**src/rtl/mesh_ctrl_pkg.sv**
```systemverilog
// Shared definitions for the multi-mesh pipe controller.
//   mesh_state_t : controller FSM state encoding
//   idx_bits()   : slot-index width for a given slot count (never below 1)
package mesh_ctrl_pkg;

  typedef enum logic [3:0] {
    ST_IDLE,
    ST_CLEAR,
    ST_CLEAR_WAIT,
    ST_SEL,
    ST_MVP_GO,
    ST_MVP_WAIT,
    ST_DRAW_GO,
    ST_DRAW_WAIT,
    ST_NEXT,
    ST_FIN
  } mesh_state_t;

  function automatic int unsigned idx_bits(input int unsigned n);
    return (n > 1) ? $clog2(n) : 1;
  endfunction

endpackage

```
**src/rtl/multi_mesh_controller.sv**
```systemverilog
// Frame sequencer for up to MESH_COUNT meshes through mvp_pipe and
// draw_triangle_pipe, with an optional screen clear at frame start.
//
// Ports:
//   clock, reset            system clock, synchronous active-high reset
//   start                   begin a frame (level, sampled in IDLE)
//   continuous              chain frames back-to-back while high
//   mesh_enable[i]          slot enable
//   mesh_vert_count         per-slot vertex counts, slot i at [i*WIDTH +: WIDTH]
//   mesh_tri_count          per-slot triangle counts, same packing
//   mesh_strip[i]           1 = triangle strip, 0 = list
//   clear_start/clear_done  screen-clear handshake
//   mesh_sel                current slot index (drives pose/mesh-ROM mux)
//   mvp_pipe_*              mvp stage start/update pulses, count, done
//   draw_tri_pipe_*         draw stage start pulse, strip, count, done
//   busy                    high in every state except IDLE
//   done                    one-cycle pulse at frame end
//   frame_count             completed frames, wraps modulo 2^WIDTH
module multi_mesh_controller
  import mesh_ctrl_pkg::*;
#(
  parameter int MESH_COUNT = 4,
  parameter int WIDTH      = 32,
  parameter int IDX_W      = idx_bits(MESH_COUNT),
  parameter bit CLEAR_EN   = 1'b1
) (
  input  logic                        clock,
  input  logic                        reset,
  input  logic                        start,
  input  logic                        continuous,
  input  logic [MESH_COUNT-1:0]       mesh_enable,
  input  logic [MESH_COUNT*WIDTH-1:0] mesh_vert_count,
  input  logic [MESH_COUNT*WIDTH-1:0] mesh_tri_count,
  input  logic [MESH_COUNT-1:0]       mesh_strip,
  output logic                        clear_start,
  input  logic                        clear_done,
  output logic [IDX_W-1:0]            mesh_sel,
  output logic                        mvp_pipe_start,
  output logic                        mvp_pipe_update_mvp,
  output logic [WIDTH-1:0]            mvp_pipe_count,
  input  logic                        mvp_pipe_done,
  output logic                        draw_tri_pipe_start,
  output logic                        draw_tri_pipe_strip,
  output logic [WIDTH-1:0]            draw_tri_pipe_count,
  input  logic                        draw_tri_pipe_done,
  output logic                        busy,
  output logic                        done,
  output logic [WIDTH-1:0]            frame_count
);

  mesh_state_t state, state_next;

  logic [IDX_W-1:0] idx;
  logic [WIDTH-1:0] vert_q;
  logic [WIDTH-1:0] tri_q;
  logic             strip_q;
  logic [WIDTH-1:0] frame_q;

  logic [WIDTH-1:0] vert_slot [MESH_COUNT];
  logic [WIDTH-1:0] tri_slot  [MESH_COUNT];

  for (genvar g = 0; g < MESH_COUNT; g++) begin : g_unpack
    assign vert_slot[g] = mesh_vert_count[g*WIDTH +: WIDTH];
    assign tri_slot[g]  = mesh_tri_count[g*WIDTH +: WIDTH];
  end

  logic             cur_en;
  logic             cur_strip;
  logic [WIDTH-1:0] cur_vert;
  logic [WIDTH-1:0] cur_tri;
  logic             last_slot;

  assign cur_en    = mesh_enable[idx];
  assign cur_strip = mesh_strip[idx];
  assign cur_vert  = vert_slot[idx];
  assign cur_tri   = tri_slot[idx];
  assign last_slot = (idx == IDX_W'(MESH_COUNT - 1));

  always_ff @(posedge clock) begin
    if (reset) begin
      state   <= ST_IDLE;
      idx     <= '0;
      vert_q  <= '0;
      tri_q   <= '0;
      strip_q <= 1'b0;
      frame_q <= '0;
    end else begin
      state <= state_next;
      case (state)
        ST_SEL: begin
          vert_q  <= cur_vert;
          tri_q   <= cur_tri;
          strip_q <= cur_strip;
        end
        ST_NEXT: begin
          if (!last_slot) idx <= idx + IDX_W'(1);
        end
        // Index returns to slot 0 on every frame end, so both the IDLE
        // path and the continuous path start the next frame at slot 0.
        ST_FIN: begin
          frame_q <= frame_q + WIDTH'(1);
          idx     <= '0;
        end
        default: ;
      endcase
    end
  end

  always_comb begin
    state_next          = state;
    clear_start         = 1'b0;
    mvp_pipe_start      = 1'b0;
    mvp_pipe_update_mvp = 1'b0;
    draw_tri_pipe_start = 1'b0;
    done                = 1'b0;
    case (state)
      ST_IDLE: begin
        if (start) state_next = CLEAR_EN ? ST_CLEAR : ST_SEL;
      end
      ST_CLEAR: begin
        clear_start = 1'b1;
        state_next  = ST_CLEAR_WAIT;
      end
      ST_CLEAR_WAIT: begin
        if (clear_done) state_next = ST_SEL;
      end
      // A slot with no vertices is skipped entirely, whatever its tri count.
      ST_SEL: begin
        state_next = (cur_en && (cur_vert != '0)) ? ST_MVP_GO : ST_NEXT;
      end
      ST_MVP_GO: begin
        mvp_pipe_start      = 1'b1;
        mvp_pipe_update_mvp = 1'b1;
        state_next          = ST_MVP_WAIT;
      end
      ST_MVP_WAIT: begin
        if (mvp_pipe_done) state_next = (tri_q != '0) ? ST_DRAW_GO : ST_NEXT;
      end
      ST_DRAW_GO: begin
        draw_tri_pipe_start = 1'b1;
        state_next          = ST_DRAW_WAIT;
      end
      ST_DRAW_WAIT: begin
        if (draw_tri_pipe_done) state_next = ST_NEXT;
      end
      ST_NEXT: begin
        state_next = last_slot ? ST_FIN : ST_SEL;
      end
      ST_FIN: begin
        done = 1'b1;
        if (continuous) state_next = CLEAR_EN ? ST_CLEAR : ST_SEL;
        else            state_next = ST_IDLE;
      end
      default: state_next = ST_IDLE;
    endcase
  end

  assign mesh_sel            = idx;
  assign mvp_pipe_count      = vert_q;
  assign draw_tri_pipe_count = tri_q;
  assign draw_tri_pipe_strip = strip_q;
  assign frame_count         = frame_q;
  assign busy                = (state != ST_IDLE);

endmodule

```
**config.mk**
```make
export PLATFORM = asap7
export DESIGN_NAME = multi_mesh_controller
export DESIGN_NICKNAME = d
export VERILOG_FILES = /design/src/rtl/mesh_ctrl_pkg.sv /design/src/rtl/multi_mesh_controller.sv
export SDC_FILE = /design/constraint.sdc
export NUM_CORES = 1
export LEC_CHECK = 0
export ABC_CLOCK_PERIOD_IN_PS = 875
export BUFFER_PORTS_ARGS = -buffer_cell BUFx2_ASAP7_75t_R
export CAP_MARGIN = 20
export CORE_MARGIN = 1
export CORE_UTILIZATION = 50
export CORNER = TC
export CTS_CLUSTER_SIZE = 12
export DETAILED_ROUTE_END_ITERATION = 16
export PLACE_DENSITY = 0.83
export RECOVER_POWER = 100
export SYNTH_ARGS = -nofsm -noshare
export SYNTH_HDL_FRONTEND = slang
export SYNTH_SLANG_ARGS = --single-unit
```
**constraint.sdc**
```tcl
# times in ps, capacitances in fF
create_clock -name clock -period 875 [get_ports clock]
set_input_delay 43.75 -clock clock [delete_from_list [all_inputs] [get_ports clock]]
set_output_delay 43.75 -clock clock [all_outputs]
set_load 5 [all_outputs]
```
# Yosys cells after proc, flatten, opt, wreduce, memory -nomap -nowiden
# Cells that the tools add are included.
[op_classes]
addsub = 2
magnitude_cmp = 2
n_eq_ne = 15
mux = 25
n_bitwise = 1
reduce_logical = 8
[ops]
columns = ["operator", "n"]
rows = [
  ["binary-select mux 32 bit (select 2 bit)", 2],
  ["two-way mux 32 bit", 4],
  ["nonzero test 32 bit", 2],
  ["one-hot mux 4 bit (10 select lines)", 1],
  ["adder 32 x 1 -> 32 bit, second input constant", 1],
  ["two-way mux 4 bit", 7],
  ["== test 4 x 3 -> 1 bit, second input constant", 4],
  ["!= test 2 bit, second input constant", 5],
  ["== test 4 x 2 -> 1 bit, second input constant", 2],
  ["== test 4 bit, second input constant", 2],
  ["two-way mux 1 bit", 7],
  ["binary-select mux 1 bit (select 2 bit)", 2],
  ["== test 4 x 1 -> 1 bit, second input constant", 1],
  ["zero test 4 bit", 1],
  ["one-hot mux 2 bit (2 select lines)", 1],
  ["AND reduction 4 bit", 1],
  ["nonzero test 4 bit", 1],
  [">= comparator 3 bit, second input constant", 1],
  ["less-than comparator 2 x 3 -> 1 bit, second input constant", 1],
  ["inverter 2 -> 3 bit", 1],
  ["adder 2 x 1 -> 2 bit, second input constant", 1],
  ["== test 2 bit, second input constant", 1],
  ["two-way mux 2 bit", 1],
  ["AND reduction 2 bit", 1],
  ["2 further kinds", 2],
]
[word_totals]
regBits = 103
input_bits = 271
output_inout_bits = 105
word_cells = 59

# Longest topological paths before layout
# Gate-level depths: netlist of the first run.
[depth]
ltp_word = 8
mapped_depth = 8
depth_no_buf = 6

# Worst setup path after synthesis of the first run
# OpenSTA, ideal clock, no wires.
[synth_timing]
kind = "reg-to-reg"
start = "register state[2]"
end = "register frame_q[27], in the netlist frame_count[27]"
setup_ps = 15.0
arrival_time_ps = 322.1
required_ps = 860.0
path_slack_ps = 537.9
path_stages_with_launch = 9
n_path_buf = 2
synth_period_minus_slack_ps = 337.1
path_cell_list = "DFFHQNx1 -> BUFx6f -> NAND2x2 -> OR5x1 -> OR5x2 -> BUFx6f -> OR4x1 -> XNOR2x1 -> AND2x4"
[synth_between]
elab_chain_len = 1
[synth_rtl]
columns = ["item", "line_no", "rtl"]
rows = [
  ["start, declared", "multi_mesh_controller.sv:51", "mesh_state_t state, state_next;"],
  ["start signal, assigned", "multi_mesh_controller.sv:88", "state <= state_next;"],
  ["== test 4 bit", "multi_mesh_controller.sv:89", "case (state)"],
  ["end signal, assigned", "multi_mesh_controller.sv:101", "frame_q <= frame_q + WIDTH'(1);"],
  ["end, declared", "multi_mesh_controller.sv:57", "logic [WIDTH-1:0] frame_q;"],
]
# Every way passes these cells.
# A chain may end at the register's enable or synchronous reset.

# Worst setup path in the final report of the first run
[layout_timing]
start = "register idx[0], in the netlist mesh_sel[0]"
end = "register state[3]"
[layout_between]
elab_chain_len = 8
word_cells_on_any_way = 12
classes_between = "1 x eq/ne; 8 x mux; 1 x bitwise; 2 x reduce/logical"
[layout_rtl]
columns = ["item", "line_no", "rtl"]
rows = [
  ["start, declared", "multi_mesh_controller.sv:53", "logic [IDX_W-1:0] idx;"],
  ["start signal, assigned", "multi_mesh_controller.sv:96", "if (!last_slot) idx <= idx + IDX_W'(1);"],
  ["inverter 2 -> 3 bit (not written as such)", "multi_mesh_controller.sv:75", "assign cur_vert = vert_slot[idx];"],
  ["binary-select mux 32 bit (select 2 bit)", "multi_mesh_controller.sv:75", ""],
  ["two-way mux 32 bit (not written as such) (2 in a row)", "multi_mesh_controller.sv:75", ""],
  ["nonzero test 32 bit", "multi_mesh_controller.sv:129", "state_next = (cur_en && (cur_vert != '0)) ? ST_MVP_GO : ST_NEXT;"],
  ["logical AND 1 bit", "multi_mesh_controller.sv:129", ""],
  ["two-way mux 4 bit", "multi_mesh_controller.sv:129", ""],
  ["one-hot mux 4 bit (10 select lines) *", "multi_mesh_controller.sv:116", "case (state)"],
]
# Every way passes the cells marked *; elsewhere a longest branch is shown, timed or not. The select of a mux whose other input is x is not followed.

==> flow_metrics.py, run 1 <==
metrics = {
    "logic_synthesis": {
        "ys.warnings.count": 1,
        "synth.net_count": 1216,
        "synth_comb_area_leader": "compound AO/OA/AOI/OAI gates",
        "syn_inst": 945,
        "synth-seq-cells": 103,
        "post_synth_fa_ha_maj_area_fraction": 0,
        "synth-seq-area-share": 0.269,
        "synth_area_per_cell_um2": 0.118,
        "netlist_area_um2": 112,
        "synth-simple-area-share": 0.217,
        "synth_cell_types": 33,
        "synthXorXnorAreaFrac": 0.0268,
        "synth_compound_area_frac": 0.361,
    },
    "timing": {
        "holdWs_ps": 3.85,
        "finalSetupViolCount": 0,
        "relSlewSlack": -0.896,
        "finalHoldViolations": 0,
        "max_freq_ghz": 1.55,
        "worstMarginPinSlew_ps": 607,
        "skew_ps": 4.82,
        "setup_tns_ps": 0,
        "min_period_ps": 645,
        "fin_crit_sh": 0.737,
        "layout_setup_ws_ps": 230,
        "grt_setup_unrepaired": "no",
        "maxSlewViolCount": 224,
    },
    "clocking": {
        "clock_sinks": 103,
        "clock_latency_ps": 68,
        "clkTransAtPathRegs_ps": 29,
        "postCtsSetupBuffers": 0,
        "h-tree-depth": 3,
        "cts_resized": 0,
        "ctsHoldBuffers": 1,
        "cts_tree": "built",
        "root_buffer": "BUFx4",
        "numCtsBuffers": 9,
        "cts_buffer_depth": 2,
    },
    "place": {
        "io_buffer_count": 375,
        "dp_cells": 1363,
        "dp_hpwl_um": 2380,
        "dp_worst_setup_slack_ps": 413,
        "placed_area_um2": 137,
        "place.gp.congestion": 0.579,
    },
    "route": {
        "drtPass1Iterations": 4,
        "routed_wl_um": 2970,
        "wire_per_inst_um": 2.15,
        "drc": 0,
        "drt-initial-drc-count": 220,
        "postRouteAntennaNets": 0,
        "num_vias": 9567,
        "viasPerCell": 6.93,
    },
    "power": {
        "power_density_mw_per_mm2": 3890,
        "p_sw_uw": 208,
        "vdd_drop_max_mv": 1.28,
        "power_uw": 539,
        "seqPwrFrac": 0.362,
        "internal_power_uw": 331,
        "switching_share": 0.386,
        "comb_power_share": 0.491,
        "clockPowerShare": 0.147,
        "leakage_nw": 126,
    },
    "status": {
        "outcome": "finished, violations left",
        "violations": "capacitance limit, slew limit",
    },
    "finish": {
        "post-route-util": 0.627,
        "area_growth_pct": 24.3,
        "final_cell_area_um2": 139,
        "layout.nets": 1536,
        "n_fill_cell": 1214,
        "antennaDiodeCount": 0,
        "layout-drive-gt1-share": 0.554,
        "final_cells": 1380,
    },
    "die": {
        "coreArea_um2": 221,
        "rows": 55,
        "die_area_um2": 287,
        "die_y_um": 16.9,
        "ios": 376,
        "die_w_um": 16.9,
        "initial_core_util": 0.504,
    },
    "critical_path": {
        "worst_ep_required_time_ps": 928,
        "crit_slowest_cell": "DFFHQNx1",
        "end_kind": "flip-flop",
        "worstSetupPathType": "reg -> reg",
        "cp.arrival_ps": 698,
        "cpPeakStageDelay_ps": 282,
        "cp_top_family": "flip-flops",
        "crit_chain": "BUFx3, OA211x2, NOR2x1, OR5x1, OR4x1, AOI211x1",
        "cp-startpoint": "mesh_sel[0]",
        "reg2reg_from": "mesh_sel[0]",
        "worstSetupStartpointType": "flip-flop",
        "crit_buf_inv": 1,
        "crit_fanout": 89,
    },
    "grt": {
        "grt_max_degree": 93,
        "grt_pass1_wl_um": 4570,
        "grt_overflow_total": 0,
        "track_usage": 0.124,
        "first_global_vias": 9411,
    },
    "worst_hold_path": {
        "worstHoldStart": "reset",
        "hold_class": "in -> reg",
    },
    "flow_run": {
        "drv_cap": 1,
    },
}
[cells in the final DEF (no fill, tap or decap), drive strengths merged]
master	synthesis	routed
BUF	75	397
INV	186	189
OA211	148	148
DFFHQN	103	103
NAND2	97	97
AND2	70	70
AO211	48	48
OAI21	45	45
AO21	29	29
OR4	19	19
XNOR2	18	18
AND3	16	16
OR3	15	15
OR2	12	12
AO22	12	12
NOR2	11	11
OR5	11	11
OA21	7	7
AOI21	6	6
AND4	6	6
AND5	3	3
OA31	2	2
NOR3	2	2
AOI211	2	2
OA221	1	1
NAND3	1	1
[synth_stat cells (all sizes together)]
master,n,area share
AO211,48,0.10
DFFHQN,103,0.27
NAND3,1,0.0014
AND5,3,0.0031
AO21,29,0.023
INV,186,0.073
AND3,16,0.013
XNOR2,18,0.027
OA221,1,0.0021
AO22,12,0.014
AND4,6,0.0055
BUF,75,0.053
OA211,148,0.15
OR2,12,0.0094
OA31,2,0.0039
AND2,70,0.056
OA21,7,0.0064
OR5,11,0.012
OAI21,45,0.047
AOI211,2,0.0031
NAND2,97,0.077
AOI21,6,0.0063
NOR3,2,0.0029
NOR2,11,0.0086
OR3,15,0.012
OR4,19,0.017
[final timing paths]
kind,to,depth (start not counted),slack [ps]
worst max-delay path,state[3],6,230
worst min-delay path,mesh_sel[1],3,4
worst max register to register,state[3],6,230
worst min register to register,frame_count[31],2,69
[area by class of cell]
class	count	area (um^2)	area share
multi-input combinational	581	67.4	0.486
sequential	103	30.0	0.217
timing repair buffer	384	28.1	0.203
inverter	186	8.18	0.0590
tap	110	3.21	0.0231
clock buffer	13	1.47	0.0106
clock inverter	3	0.277	0.00200
[worst register-to-register path, stage delays in order (launching register included)]
cell and delay, ps:
DFFHQNx1 282, BUFx3 145, OA211x2 80, NOR2x1 17, OR5x1 45, OR4x1 45, AOI211x1 18
[cells by family after synthesis]
kind of cell	after synthesis
AOI/OAI and AO/OA	300
xor gates and xnor gates	18
buffers and inverters	261
DFF	103
and+or+nand+nor	263
[sequential cells by signal (all words and copies together) (netlist names)]
| name | count |
|---|---|
| draw_tri_pipe_count | 32 |
| draw_tri_pipe_strip | 1 |
| frame_count | 32 |
| mesh_sel | 2 |
| mvp_pipe_count | 32 |
| state | 4 |
[per-layer routing]
layer | vias to the layer above | GRT usage | wire length (um)
M7 | - | 0 | 0
M6 | 0 | 0 | 0
M5 | 0 | 0.0598 | 243
M4 | 233 | 0.0697 | 446
M3 | 728 | 0.235 | 1320
M2 | 4761 | 0.251 | 958
M1 | 3845 | - | -
[power by group through the flow]
stage | Combinational (mW) | Clock [mW] | Sequential, mW
3_5_place_dp | 0.261 | 0 | 0.202
6_report | 0.265 | 0.0791 | 0.195
2_1_floorplan | 0.218 | 0 | 0.189
3_3_place_gp | 0.260 | 0 | 0.202
5_1_grt | 0.276 | 0.0842 | 0.197
4_1_cts | 0.262 | 0.0802 | 0.196
(Power assumes the default switching activity.)
==> inputs of run 2 (changes only) <==
--- a/config.mk
+++ b/config.mk
@@ -5,15 +5,15 @@
 export SDC_FILE = /design/constraint.sdc
 export NUM_CORES = 1
 export LEC_CHECK = 0
-export ABC_CLOCK_PERIOD_IN_PS = 875
+export ABC_CLOCK_PERIOD_IN_PS = 590
 export BUFFER_PORTS_ARGS = -buffer_cell BUFx2_ASAP7_75t_R
 export CAP_MARGIN = 20
 export CORE_MARGIN = 1
-export CORE_UTILIZATION = 50
+export CORE_UTILIZATION = 45
 export CORNER = TC
 export CTS_CLUSTER_SIZE = 12
 export DETAILED_ROUTE_END_ITERATION = 16
-export PLACE_DENSITY = 0.83
+export PLACE_DENSITY = 0.79
 export RECOVER_POWER = 100
 export SYNTH_ARGS = -nofsm -noshare
 export SYNTH_HDL_FRONTEND = slang
==> constraint.sdc (replaced) <==
# times in ps, capacitances in fF
create_clock -name clock -period 590 [get_ports clock]
set_input_delay 29.5 -clock clock [delete_from_list [all_inputs] [get_ports clock]]
set_output_delay 29.5 -clock clock [all_outputs]
set_load 5 [all_outputs]
==> run 2 against run 1 <==
  * The run now ends clean
  * Count of clock-buffer cells in the layout stayed put
  * Clock power is 59% higher
  * Cell count is 0.58% higher
  * Critical endpoint is now state[2]
==> flow_metrics.py, run 2 (synthesized netlist as in run 1, its figures left out) <==
metrics = {
    "clocking": {
        "cts_buffer_depth": 2,
        "cts_resized": 0,
        "root_buffer": "BUFx4",
        "clkTransAtPathRegs_ps": 31,
        "postCtsSetupBuffers": 0,
        "clock_sinks": 103,
        "clock_latency_ps": 68,
        "h-tree-depth": 3,
        "numCtsBuffers": 9,
        "cts_tree": "built",
        "ctsHoldBuffers": 2,
    },
    "critical_path": {
        "crit_chain": "INVx1, BUFx2, AO211x2, AO22x1, OR5x1, OR4x1, AO21x1",
        "worstSetupStartpointType": "flip-flop",
        "crit_fanout": 31,
        "crit_buf_inv": 2,
        "worstSetupPathType": "reg -> reg",
        "cp.arrival_ps": 527,
        "cp_top_family": "buffers and inverters",
        "worst_ep_required_time_ps": 650,
        "end_kind": "flip-flop",
        "cpPeakStageDelay_ps": 111,
        "crit_slowest_cell": "BUFx2",
    },
    "grt": {
        "grt_overflow_total": 0,
        "track_usage": 0.113,
        "grt_pass1_wl_um": 4650,
        "first_global_vias": 9421,
        "grt_max_degree": 158,
    },
    "timing": {
        "setup_tns_ps": 0,
        "finalSetupViolCount": 0,
        "skew_ps": 5.23,
        "grt_setup_unrepaired": "no",
        "relSlewSlack": 0.0299,
        "max_freq_ghz": 2.14,
        "maxSlewViolCount": 0,
        "min_period_ps": 467,
        "finalHoldViolations": 0,
        "holdWs_ps": 10.1,
        "worstMarginPinSlew_ps": 310,
        "fin_crit_sh": 0.791,
    },
    "die": {
        "initial_core_util": 0.453,
        "die_area_um2": 315,
        "coreArea_um2": 246,
        "rows": 58,
        "die_w_um": 17.7,
        "ios": 376,
        "die_y_um": 17.7,
    },
    "flow_run": {
        "drv_cap": 0,
    },
    "route": {
        "num_vias": 9680,
        "postRouteAntennaNets": 0,
        "viasPerCell": 6.97,
        "drt-initial-drc-count": 252,
        "drtPass1Iterations": 4,
        "wire_per_inst_um": 2.17,
        "routed_wl_um": 3020,
        "drc": 0,
    },
    "place": {
        "dp_hpwl_um": 2400,
        "io_buffer_count": 375,
        "place.gp.congestion": 0.570,
    },
    "power": {
        "power_density_mw_per_mm2": 5790,
        "leakage_nw": 128,
        "vdd_drop_max_mv": 2.35,
    },
    "finish": {
        "most-common-layout-cells": "BUFx2 (383), INVx1 (185), OA211x2 (148)",
        "layout-drive-gt1-share": 0.554,
        "mostFrequentLayoutCell": "BUFx2",
        "n_fill_cell": 1308,
        "layout.nets": 1538,
        "antennaDiodeCount": 0,
        "post-route-util": 0.567,
        "area_growth_pct": 25.1,
    },
    "worst_hold_path": {
        "hold_class": "in -> reg",
    },
    "status": {
        "outcome": "completed",
    },
}
[run 2: cell count changes in the layout (fill, tap and decap cells not counted), sizes merged]
cell / previous run / this run
BUF: 397 / 399
[run 2: worst min-delay path: cells and delay by family]
kind	cells	cell delay, ps
compound gates	1	11
buf+inv	3	55
[run 2: layer usage]
metal	part of all wire	vias up	track usage	wire (um)
M1	-	3851	-	-
M2	0.35	4881	0.235	1050
M3	0.44	728	0.209	1330
M4	0.14	218	0.0644	417
M5	0.075	2	0.0516	226
M6	0	0	0	0
M7	0	-	0	0
[run 2: through the flow]
stage	worst slack, ps	instances	total power [mW]	instance area (um^2)
detailed placement	203	1369	0.690	137
finish	123	1388	0.808	140
global placement	195	1369	0.687	137
global route	112	1388	0.834	140
CTS	202	1387	0.809	139
floorplan	253	945	0.603	112
[run 2: area by class of cell]
type | count | area (um^2) | share of cell area
Timing Repair Buffer | 386 | 28.6 | 0.205
Clock inverter | 3 | 0.277 | 0.00198
Tap cell | 116 | 3.38 | 0.0242
Clock buffer | 13 | 1.62 | 0.0116
Inverter | 186 | 8.15 | 0.0584
Multi-Input combinational cell | 581 | 67.4 | 0.483
Sequential cell | 103 | 30.1 | 0.216
[run 2: path summary, 6_finish.rpt]
path,startpoint,end,slack (ps),cells past startpoint
worst max-delay path,mesh_sel[0],state[2],123,7
worst min-delay path,reset,mesh_sel[1],10,4
worst max register to register,mesh_sel[0],state[2],123,7
worst min register to register,frame_count[1],frame_count[2],69,2
[run 2: report_power, final]
group | switching (mW) | total [mW] | leakage (nW) | internal [mW]
sequential | 0.0203 | 0.280 | 22.8 | 0.259
combinational | 0.219 | 0.402 | 103 | 0.183
clock | 0.0725 | 0.126 | 2.40 | 0.0537
total | 0.312 | 0.808 | 128 | 0.496
==> inputs of run 3 (changes only) <==
--- a/config.mk
+++ b/config.mk
@@ -5,7 +5,7 @@
 export SDC_FILE = /design/constraint.sdc
 export NUM_CORES = 1
 export LEC_CHECK = 0
-export ABC_CLOCK_PERIOD_IN_PS = 590
+export ABC_CLOCK_PERIOD_IN_PS = 420
 export BUFFER_PORTS_ARGS = -buffer_cell BUFx2_ASAP7_75t_R
 export CAP_MARGIN = 20
 export CORE_MARGIN = 1
==> constraint.sdc (replaced) <==
# times in ps, capacitances in fF
create_clock -name clock -period 420 [get_ports clock]
set_input_delay 21 -clock clock [delete_from_list [all_inputs] [get_ports clock]]
set_output_delay 21 -clock clock [all_outputs]
set_load 5 [all_outputs]
==> run 3 against run 2 <==
  * Via count shrank 0.54%
  * Count of clock-buffer cells in the layout increased by 1
  * Largest power group unchanged
  * Cell count up 0.58%
  * Critical endpoint is now draw_tri_pipe_count[16]
  * Register-to-register slack got worse by 90 ps
==> flow_metrics.py, run 3 (synthesized netlist as in run 1, its figures left out) <==
metrics = {
    "finish": {
        "post-route-util": 0.570,
        "area_growth_pct": 25.8,
        "register_area_um2": 30.0,
        "final_cell_area_um2": 140,
        "mostFrequentLayoutCell": "BUFx2",
        "layout-drive-gt1-share": 0.558,
        "most-common-layout-cells": "BUFx2 (382), INVx1 (183), OA211x2 (148)",
        "antennaDiodeCount": 0,
        "n_fill_cell": 1335,
        "multi_input_area_um2": 67.4,
        "layout.nets": 1546,
    },
    "timing": {
        "maxSlewViolCount": 0,
        "skew_ps": 5.04,
        "fin_crit_sh": 0.920,
        "setup_tns_ps": 0,
        "grt_setup_unrepaired": "no",
        "max_freq_ghz": 2.59,
        "holdWs_ps": 5.19,
        "finalSetupViolCount": 0,
        "min_period_ps": 386,
        "worstMarginPinSlew_ps": 256,
        "finalHoldViolations": 0,
        "relSlewSlack": 0.199,
    },
    "die": {
        "rows": 58,
        "die_y_um": 17.7,
        "die_area_um2": 315,
        "coreArea_um2": 246,
        "ios": 376,
        "die_w_um": 17.7,
        "initial_core_util": 0.453,
    },
    "place": {
        "place.gp.congestion": 0.567,
        "dp_hpwl_um": 2400,
        "io_buffer_count": 375,
        "placed_area_um2": 138,
    },
    "route": {
        "wl_m4_um": 416,
        "dr_wl_m3_um": 1280,
        "drtPass1Iterations": 4,
        "drt-initial-drc-count": 221,
        "drc": 0,
        "num_vias": 9628,
        "routed_wl_um": 2990,
        "wire_per_inst_um": 2.14,
        "drt-m2-wl_um": 1040,
        "viasPerCell": 6.90,
        "postRouteAntennaNets": 0,
    },
    "clocking": {
        "postCtsSetupBuffers": 0,
        "cts_tree": "built",
        "clkTransAtPathRegs_ps": 31,
        "root_buffer": "BUFx4",
        "h-tree-depth": 3,
        "ctsHoldBuffers": 2,
        "clock_latency_ps": 68,
        "cts_buffer_depth": 2,
        "numCtsBuffers": 9,
        "cts_resized": 0,
        "clock_sinks": 103,
    },
    "power": {
        "seqPwrFrac": 0.336,
        "clockPowerShare": 0.163,
        "power_density_mw_per_mm2": 8180,
        "p_sw_uw": 437,
        "switching_share": 0.381,
        "leakage_nw": 129,
        "vdd_drop_max_mv": 3.28,
        "internal_power_uw": 710,
        "comb_power_share": 0.501,
    },
    "status": {
        "outcome": "completed",
    },
    "flow_run": {
        "drv_cap": 0,
    },
    "grt": {
        "first_global_vias": 9356,
        "grt_overflow_total": 0,
        "grt_max_degree": 126,
        "track_usage": 0.112,
        "grt_pass1_wl_um": 4610,
    },
    "critical_path": {
        "reg2reg_from": "mesh_sel[0]",
        "reg2regPathDepth": 5,
        "cp.arrival_ps": 451,
        "worstSetupPathType": "reg -> reg",
        "worstSetupStartpointType": "flip-flop",
        "end_kind": "flip-flop",
        "crit_fanout": 125,
        "worstReg2RegEnd": "draw_tri_pipe_count[16]",
        "worst_ep_required_time_ps": 484,
        "reg2reg_slack_ps": 34,
    },
    "worst_hold_path": {
        "worstHoldStart": "mesh_vert_count[3]",
        "min_to": "mvp_pipe_count[3]",
        "holdPathStages": 4,
        "hold_class": "in -> reg",
    },
}
run 3: cell types whose count changed in the layout (fill, tap and decap cells not counted):
cell	change
DFFHQNx1	+1
BUFx10	+2
BUFx2	-1
BUFx24	-1
BUFx6f	+3
INVx1	-2
BUFx3	+5
INVx3	-1
INVx2	+2
BUFx4f	+1
DFFHQNx3	-1
run 3: worst max-delay path by stage:
stage / from / to / slack, ps / depth (start not counted)
finish: mesh_sel[0] / draw_tri_pipe_count[16] / 34 / 5
global route: state[0] / draw_tri_pipe_count[0] / 26 / 7
CTS: frame_count[1] / frame_count[25] / 59 / 6
detailed placement: frame_count[1] / frame_count[25] / 60 / 6
global placement: frame_count[1] / frame_count[25] / 68 / 6
floorplan: state[2] / frame_count[27] / 83 / 8
run 3: worst max-delay path, cell delays in order (launching register included):
cell,delay [ps]
DFFHQNx1,107
BUFx10,63
NAND2x1,46
OA211x2,36
OAI21x1,10
OA211x2,45
run 3: metal layers:
layer / part of all wire / GRT usage
M7: 0 / 0
M6: 0 / 0
M5: 0.082 / 0.0573
M4: 0.14 / 0.0623
M3: 0.43 / 0.201
M2: 0.35 / 0.238
run 3: per-stage QoR:
stage	setup slack, ps	total power, mW	std cells
2_1_floorplan	82.9	0.848	945
3_3_place_gp	67.8	0.973	1378
3_5_place_dp	59.6	0.975	1378
4_1_cts	58.9	1.15	1396
5_1_grt	26.5	1.19	1396
6_report	33.7	1.15	1396
run 3: power groups by stage:
stage | Combinational [mW] | Clock, mW | Sequential, mW
2_1_floorplan | 0.453 | 0 | 0.394
3_3_place_gp | 0.573 | 0 | 0.400
3_5_place_dp | 0.575 | 0 | 0.401
4_1_cts | 0.577 | 0.189 | 0.387
5_1_grt | 0.601 | 0.198 | 0.387
6_report | 0.575 | 0.187 | 0.386
run 3: layout make-up:
class	count	share of cell area
tap	116	0.0241
timing repair buffer	394	0.208
multi-input combinational	581	0.480
clock buffer	14	0.0133
clock inverter	2	0.00145
inverter	186	0.0583
sequential	103	0.214
